<file path="src/rtl/tinymips_pkg.sv">
// Shared TinyMIPS definitions: word width, boot FSM encoding and the opcode
// constants used by the boot RAM and by program-assembly helpers in benches.
// The FILL state is only reachable when TINYMIPS_BOOT_ZERO_FILL_EN is defined.
package tinymips_pkg;

  localparam int WORD_W = 16;

  // Boot front-end states: stream words in, optionally clear the tail, then run.
  typedef enum logic [1:0] {
    ST_LOAD = 2'd0,
    ST_FILL = 2'd1,
    ST_RUN  = 2'd2
  } boot_state_t;

  // Major opcode field, instruction bits [15:12].
  localparam logic [3:0] OP_ADD  = 4'h0;
  localparam logic [3:0] OP_SUB  = 4'h1;
  localparam logic [3:0] OP_AND  = 4'h2;
  localparam logic [3:0] OP_OR   = 4'h3;
  localparam logic [3:0] OP_SLT  = 4'h4;
  localparam logic [3:0] OP_BEQ  = 4'h5;
  localparam logic [3:0] OP_LW   = 4'h6;
  localparam logic [3:0] OP_ADDI = 4'h7;
  localparam logic [3:0] OP_SW   = 4'h8;
  localparam logic [3:0] OP_J    = 4'h9;

  // Packs an immediate-format word: opcode, rs, rt, 6-bit immediate.
  function automatic logic [WORD_W-1:0] mk_itype(
    input logic [3:0] op,
    input logic [2:0] rs,
    input logic [2:0] rt,
    input logic [5:0] imm
  );
    return {op, rs, rt, imm};
  endfunction

endpackage

</file>
<file path="src/rtl/boot_ram_array.sv">
// Single-port synchronous RAM with registered, read-first output.
// Contents are never reset so the array maps onto block RAM.
module boot_ram_array
  import tinymips_pkg::*;
#(
  parameter int SIZE  = 8,
  parameter int DEPTH = 2 ** SIZE,
  parameter int WIDTH = WORD_W
) (
  input  logic             clk,
  input  logic             we,
  input  logic [SIZE-1:0]  addr,
  input  logic [WIDTH-1:0] din,
  output logic [WIDTH-1:0] dout
);

  logic [WIDTH-1:0] mem [DEPTH];
  logic [WIDTH-1:0] dout_reg;

  // Write and read share the address; the read returns the pre-write word.
  always_ff @(posedge clk) begin
    if (we) begin
      mem[addr] <= din;
    end
    dout_reg <= mem[addr];
  end

  assign dout = dout_reg;

endmodule

</file>
<file path="src/rtl/tinymips_boot_ram.sv">
// TinyMIPS memory responder with a streaming boot loader in front of the RAM.
// The CPU is held in reset while words are loaded from address 0 upward.
// Define TINYMIPS_BOOT_ZERO_FILL_EN to clear the unloaded tail before release.
module tinymips_boot_ram
  import tinymips_pkg::*;
#(
  parameter int SIZE  = 8,
  parameter int DEPTH = 2 ** SIZE,
  parameter int WIDTH = WORD_W
) (
  input  logic             clk,
  input  logic             rst,
  input  logic             we,
  input  logic [SIZE-1:0]  addr,
  input  logic [WIDTH-1:0] din,
  output logic [WIDTH-1:0] dout,
  input  logic             ld_valid,
  output logic             ld_ready,
  input  logic [WIDTH-1:0] ld_data,
  input  logic             ld_last,
  output logic             cpu_rst,
  output logic             load_done,
  output logic             load_ovf
);

  localparam logic [SIZE-1:0] PTR_MAX = SIZE'(DEPTH - 1);

  boot_state_t      state_reg, state_next;
  logic [SIZE-1:0]  ptr_reg, ptr_next;
  logic             ovf_reg, ovf_next;
  logic             ld_ready_reg;
  logic             cpu_rst_reg;
  logic             dout_en_reg;
  logic             accept;
  logic             ram_we;
  logic [SIZE-1:0]  ram_addr;
  logic [WIDTH-1:0] ram_din;
  logic [WIDTH-1:0] ram_dout;

  assign accept = ld_valid & ld_ready_reg & (state_reg == ST_LOAD);

  // Next state and RAM port steering: loader owns the port in LOAD/FILL, CPU in RUN.
  always_comb begin
    state_next = state_reg;
    ptr_next   = ptr_reg;
    ovf_next   = ovf_reg;
    ram_we     = 1'b0;
    ram_addr   = ptr_reg;
    ram_din    = ld_data;
    case (state_reg)
      ST_LOAD: begin
        if (accept) begin
          ram_we = 1'b1;
          // The pointer saturates at the top word instead of wrapping.
          if (ptr_reg != PTR_MAX) begin
            ptr_next = ptr_reg + SIZE'(1);
          end
          if (ld_last) begin
`ifdef TINYMIPS_BOOT_ZERO_FILL_EN
            // Last word in the top slot leaves nothing to clear.
            state_next = (ptr_reg == PTR_MAX) ? ST_RUN : ST_FILL;
`else
            state_next = ST_RUN;
`endif
          end else if (ptr_reg == PTR_MAX) begin
            ovf_next   = 1'b1;
            state_next = ST_RUN;
          end
        end
      end
`ifdef TINYMIPS_BOOT_ZERO_FILL_EN
      ST_FILL: begin
        ram_we  = 1'b1;
        ram_din = '0;
        if (ptr_reg == PTR_MAX) begin
          state_next = ST_RUN;
        end else begin
          ptr_next = ptr_reg + SIZE'(1);
        end
      end
`endif
      ST_RUN: begin
        ram_we   = we;
        ram_addr = addr;
        ram_din  = din;
      end
      default: begin
        state_next = ST_LOAD;
      end
    endcase
    // No write of any kind lands while reset is asserted.
    if (rst) begin
      ram_we = 1'b0;
    end
  end

  // Boot FSM state plus registered handshake, CPU reset and output-enable flags.
  always_ff @(posedge clk) begin
    if (rst) begin
      state_reg    <= ST_LOAD;
      ptr_reg      <= '0;
      ovf_reg      <= 1'b0;
      ld_ready_reg <= 1'b0;
      cpu_rst_reg  <= 1'b1;
      dout_en_reg  <= 1'b0;
    end else begin
      state_reg    <= state_next;
      ptr_reg      <= ptr_next;
      ovf_reg      <= ovf_next;
      ld_ready_reg <= (state_next == ST_LOAD);
      cpu_rst_reg  <= (state_next != ST_RUN);
      dout_en_reg  <= (state_reg == ST_RUN);
    end
  end

  boot_ram_array #(
    .SIZE  (SIZE),
    .DEPTH (DEPTH),
    .WIDTH (WIDTH)
  ) u_array (
    .clk  (clk),
    .we   (ram_we),
    .addr (ram_addr),
    .din  (ram_din),
    .dout (ram_dout)
  );

  // The read register is not reset, so gate it until a RUN-cycle read has landed.
  assign dout      = dout_en_reg ? ram_dout : '0;
  assign ld_ready  = ld_ready_reg;
  assign cpu_rst   = cpu_rst_reg;
  assign load_done = (state_reg == ST_RUN);
  assign load_ovf  = ovf_reg;

endmodule
</file>
<file path="config.mk">
export PLATFORM = ihp-sg13g2
export DESIGN_NAME = tinymips_boot_ram
export DESIGN_NICKNAME = d
export VERILOG_FILES = /design/src/rtl/tinymips_pkg.sv /design/src/rtl/boot_ram_array.sv /design/src/rtl/tinymips_boot_ram.sv
export SDC_FILE = /design/constraint.sdc
export NUM_CORES = 2
export LEC_CHECK = 0
export BUFFER_PORTS_ARGS = -buffer_cell sg13g2_buf_2
export CAP_MARGIN = 10
export CORE_ASPECT_RATIO = 0.9
export CORE_MARGIN = 20
export CORE_UTILIZATION = 38
export DETAILED_ROUTE_END_ITERATION = 8
export GPL_ROUTABILITY_DRIVEN = 0
export HOLD_SLACK_MARGIN = 0.02
export PLACE_DENSITY_LB_ADDON = 0.25
export SLEW_MARGIN = 20
export SYNTH_ARGS = -nofsm -noshare
export SYNTH_HDL_FRONTEND = slang
export SYNTH_HIERARCHICAL = 1
export SYNTH_SLANG_ARGS = --single-unit
</file>
<file path="constraint.sdc">
create_clock -name clk -period 5.4 [get_ports clk]
set_clock_uncertainty 0.15 [all_clocks]
set_input_delay 0.27 -clock clk [delete_from_list [all_inputs] [get_ports clk]]
set_output_delay 0.27 -clock clk [all_outputs]
set_load 0.005 [all_outputs]
</file>
## Word level (Yosys, flattened, before mapping)

Memories as Yosys holds them, arrays and structs flattened. A register that Yosys moved wholly into a read port is not among the register bits.
Index checks and enable logic that the tools add are counted.

| storage, ports and cells | value |
|---|---|
| RAM bits | 4,096 |
| register bits after elaboration | 14 |
| input bits | 45 |
| memories | 1 |
| output and inout port bits | 20 |

Memory list:

| name | depth | width | read ports | clocked after Yosys merged registers in | wr ports | RTL line | RTL |
|---|---|---|---|---|---|---|---|
| u_array.mem | 256 | 16 | 1 | 1 | 1 | boot_ram_array.sv:17 | `logic [WIDTH-1:0] mem [DEPTH];` |

| cells by class | value |
|---|---|
| bitwise logic cells | 3 |
| reduce and logical (&&, ||, !) cells | 4 |
| eq/ne operators | 4 |
| muxes and demuxes | 12 |
| $add $sub $neg | 1 |

Operator list:

| kind | number |
|---|---|
| 2-to-1 mux 16 bit | 2 |
| adder 8 x 1 -> 8 bit, second input constant | 1 |
| == test 8 bit, second input constant | 1 |
| 2-to-1 mux 8 bit | 1 |
| != test 8 bit, second input constant | 1 |
| 2-to-1 mux 2 bit | 3 |
| logical NOT 2 bit | 2 |
| 2-to-1 mux 1 bit | 4 |
| one-hot mux 2 bit (2 select lines) | 1 |
| AND reduction 4 bit | 1 |
| AND reduction 3 bit | 1 |
| AND 1 bit | 2 |
| == test 2 bit, second input constant | 1 |
| != test 2 bit, second input constant | 1 |
| one-hot mux 1 bit (2 select lines) | 1 |
| inverter 1 bit | 1 |

## Longest topological paths before layout

| depth | value |
|---|---|
| depth in word-level cells | 7 |
| depth in mapped cells | 16 |
| gate-level depth less buffers | 9 |

## By module

Netlist, hierarchy kept.

By module, submodules not included:

| module | area each (µm²) | cells each | seq. area each (µm²) | instances |
|---|---|---|---|---|
| boot_ram_array | 353,556.3 | 11,873 | 201,441.9 | 1 |
| tinymips_boot_ram | 1,743.6 | 117 | 636.9 | 1 |

## Worst setup path after synthesis

Ideal clock, no wire load.

| timing path | value |
|---|---|
| kind | register to register |
| start point | register state_reg[1] |
| end point | register u_array.dout_reg[14], in the netlist u_array/dout[14], read port of u_array.mem |
| required time | 5,131 ps |
| setup slack | 3,349 ps |
| library setup time | 119 ps |
| arrival time | 1,782 ps |
| stages on the path, launching flop included | 13 |
| buffers on the path | 6 |
| cell sequence | dfrbpq_1 buf_2 buf_1 mux2_1 buf_16 buf_16 buf_8 buf_4 mux4_1 mux4_1 a22oi_1 nand4_1 or2_1 |

| between the ends | value |
|---|---|
| cells in the longest elaborated chain, start to end | 2 |

RTL lines:

| element | RTL line | RTL |
|---|---|---|
| start, declared | tinymips_boot_ram.sv:28 | `boot_state_t state_reg, state_next;` |
| start signal, assigned | tinymips_boot_ram.sv:107 | `state_reg <= state_next;` |
| == test 2 bit | tinymips_boot_ram.sv:50 | `case (state_reg)` |
| 2-to-1 mux 8 bit | tinymips_boot_ram.sv:50 |  |
| net ram_addr[1] | tinymips_boot_ram.sv:36 | `logic [SIZE-1:0] ram_addr;` |
| end, declared | boot_ram_array.sv:18 | `logic [WIDTH-1:0] dout_reg;` |

The timed path passes the listed nets, and every way through them passes these cells.
A chain may end at the register's enable or synchronous reset.

## Worst setup path after layout

Same ends and word-level chain as after synthesis.

==> flow_summary.ini <==
[detailed_routing]
wl_mm = 817
wl_per_cell_um = 47.1
via_per_inst = 6.27
antenna_left = 0
drt_iter0_markers = 5577
vias = 109000
drc_errors = 0
drt-pass1-iter-count = 5

[sta]
tns_ns = 0
tightestPinTransition_ns = 1.12
finalSetupViolCount = 0
fin_hold_ws_ns = 0.163
slew_violations = 0
post-route-period-util_pct = 88.0
drv_fanout = 8
fin_crit_ns = 4.75
slew_headroom_pct = 55.1
max_freq_mhz = 210
rsz0062_at_grt = no
fin_ws_ns = 0.648
final_hold_viol_count = 0

[worst_setup_path]
worstSetupEndpointType = flip-flop
r2r_end = u_array/dout[14]$_DFF_P_
arrival_ns = 5.06
worstRegToRegCells = 13
path_class = reg2reg
cp.required_ns = 5.71
r2r_start = state_reg[1]$_SDFF_PP0_
path_max_fanout = 8
r2r_slack_ns = 0.65
startpoint_type = flip-flop

[clock_tree]
root_buffer = buf_16
hold_buffers = 23
cts_buffers = 714
clk_path_buf_depth = 5
cts_htree_levels = 7
postCtsSetupRepairBufs = 0
clk_pin_slew_worst_paths_ns = 0.03
cts_tree = done
numClockSinks = 4125
post_cts_resized = 0
clk_latency_ns = 0.59

[logic_synthesis]
synth_ff_type = dfrbpq_1
synthesis.area_um2 = 355000
yosysWarnings = 4
synth_cells = 12000
synth_common_cells = mux2_1 (4159), dfrbpq_1 (4125), mux4_1 (1160), buf_8 (516), buf_1 (490)
synth_area_leader_cell = dfrbpq_1
avgSynthCellArea_um2 = 29.6
synthDistinctLibCells = 37
synthTopCellsByArea = dfrbpq_1 (57%), mux2_1 (21%), mux4_1 (12%)
synth_top_area_share_pct = 56.9
yosysSeqAreaShare_pct = 56.9
synth.most_common_cell = mux2_1
ys_ff_latch = 4125

[pwr]
power_density_nw_per_um2 = 183
p_leak_nw = 35200
ir_worst_vdd_uv = 5020
power_mw = 75.0

[floorplanning]
die_w_mm = 1.06
core_area_um2 = 928000
initial_core_util_pct = 38.3
die-area_um2 = 1010000
rows = 241
die_h_um = 957
pin_count = 65
n_tap_cell = 0

[cells_and_area]
finalInstanceArea_um2 = 409000
nFillCells = 51200
postLayoutCoreUtil_pct = 44.1
largest_register_ff_count = 4096
areaGrowthSynthToFinish_pct = 15.2
finalNetCount = 17300
layout-drive-gt1-share_pct = 5.61
final_cells = 17300

[worst_hold_path]
whs_path_depth = 1
worstHoldStart = u_array/mem[75][2]$_DFFE_PP_
hold_path_end = u_array/mem[75][2]$_DFFE_PP_
hold_class = reg2reg

[job]
drv_cap = 0

[global_routing]
grt_pass1_vias = 119000
antenna_found_initial = 41
grt_usage_pct = 10.1
grt_pass1_wl_mm = 1120
overflow = 0
grt_max_degree = 17

[placement]
dp_slack_ns = 0.618
place_area_um2 = 376000
place.port_buffers = 64
hpwl_mm = 620
dp.cells = 16600

[status]
status = finished with violations
violations = max-fanout violations
==> cells in the final DEF, fill, tap and decap left out, types with 74 or more instances in the layout <==
| cell | instances |
|---|---|
| a21oi_1 | 74 |
| a22oi_1 | 178 |
| buf_1 | 1675 |
| buf_16 | 720 |
| buf_2 | 181 |
| dfrbpq_1 | 4125 |
| mux2_1 | 4159 |
| mux4_1 | 1160 |
| nand2_1 | 117 |
| nand2b_1 | 83 |
| nor2_1 | 264 |
| o21ai_1 | 77 |
| tiehi | 4125 |
==> per-layer routing <==
metal / global-route usage [%] / routed length, um / part of all wire, % / vias up
Metal5: 0.0870 / 2740 / 0.34 / -
Metal4: 0.428 / 21200 / 2.6 / 85
Metal3: 18.3 / 404000 / 49 / 1662
Metal2: 21.9 / 389000 / 48 / 51600
Metal1: - / - / - / 55400
==> power by group <==
group          total (mW)  switching [mW]  internal, mW
clock network        29.3            9.81          19.4
logic                3.79            2.05          1.74
registers            42.0           0.168          41.8
==> logic make-up after synthesis <==
logic type	count (synthesis)	share of synthesized area (%)
muxes	5320	33.7
DFF	4125	56.9
and+or+nand+nor	732	1.75
AOI/OAI and AO/OA	345	0.992
buffers and inverters	1466	6.69
other	2	0.00409
==> worst max path at each step <==
stage	from	to	slack (ns)	depth (start not counted)
after global placement	state_reg[1]$_SDFF_PP0_	u_array/dout[14]$_DFF_P_	0.69	13
after detailed placement	state_reg[1]$_SDFF_PP0_	u_array/dout[14]$_DFF_P_	0.62	13
after floorplan	state_reg[1]$_SDFF_PP0_	u_array/dout[14]$_DFF_P_	3.35	12
after global routing	state_reg[1]$_SDFF_PP0_	u_array/dout[14]$_DFF_P_	0.31	13
after CTS	state_reg[1]$_SDFF_PP0_	u_array/dout[14]$_DFF_P_	0.56	13
final	state_reg[1]$_SDFF_PP0_	u_array/dout[14]$_DFF_P_	0.65	13
==> layout make-up <==
cell class,count,area (um^2),area share [%]
Sequential cell,4125,202000,49.4
Multi-Input combinational cell,6397,129000,31.6
Clock buffer,721,32700,7.99
Tie cell,4125,29900,7.32
Timing Repair Buffer,1917,14800,3.62
Antenna cell,35,191,0.0466
Inverter,11,65.3,0.0160
Clock inverter,2,10.9,0.00266
==> critical path, stage by stage (launching register included) <==
cell,delay (ns)
dfrbpq_1,0.18
buf_1,0.17
buf_1,0.20
mux2_1,0.40
buf_4,0.27
buf_1,0.28
buf_1,0.38
buf_1,0.34
buf_1,0.31
mux4_1,0.23
mux4_1,0.42
a22oi_1,0.22
nand4_1,0.78
or2_1,0.24
No activity file was read; power rests on OpenSTA's default activity.
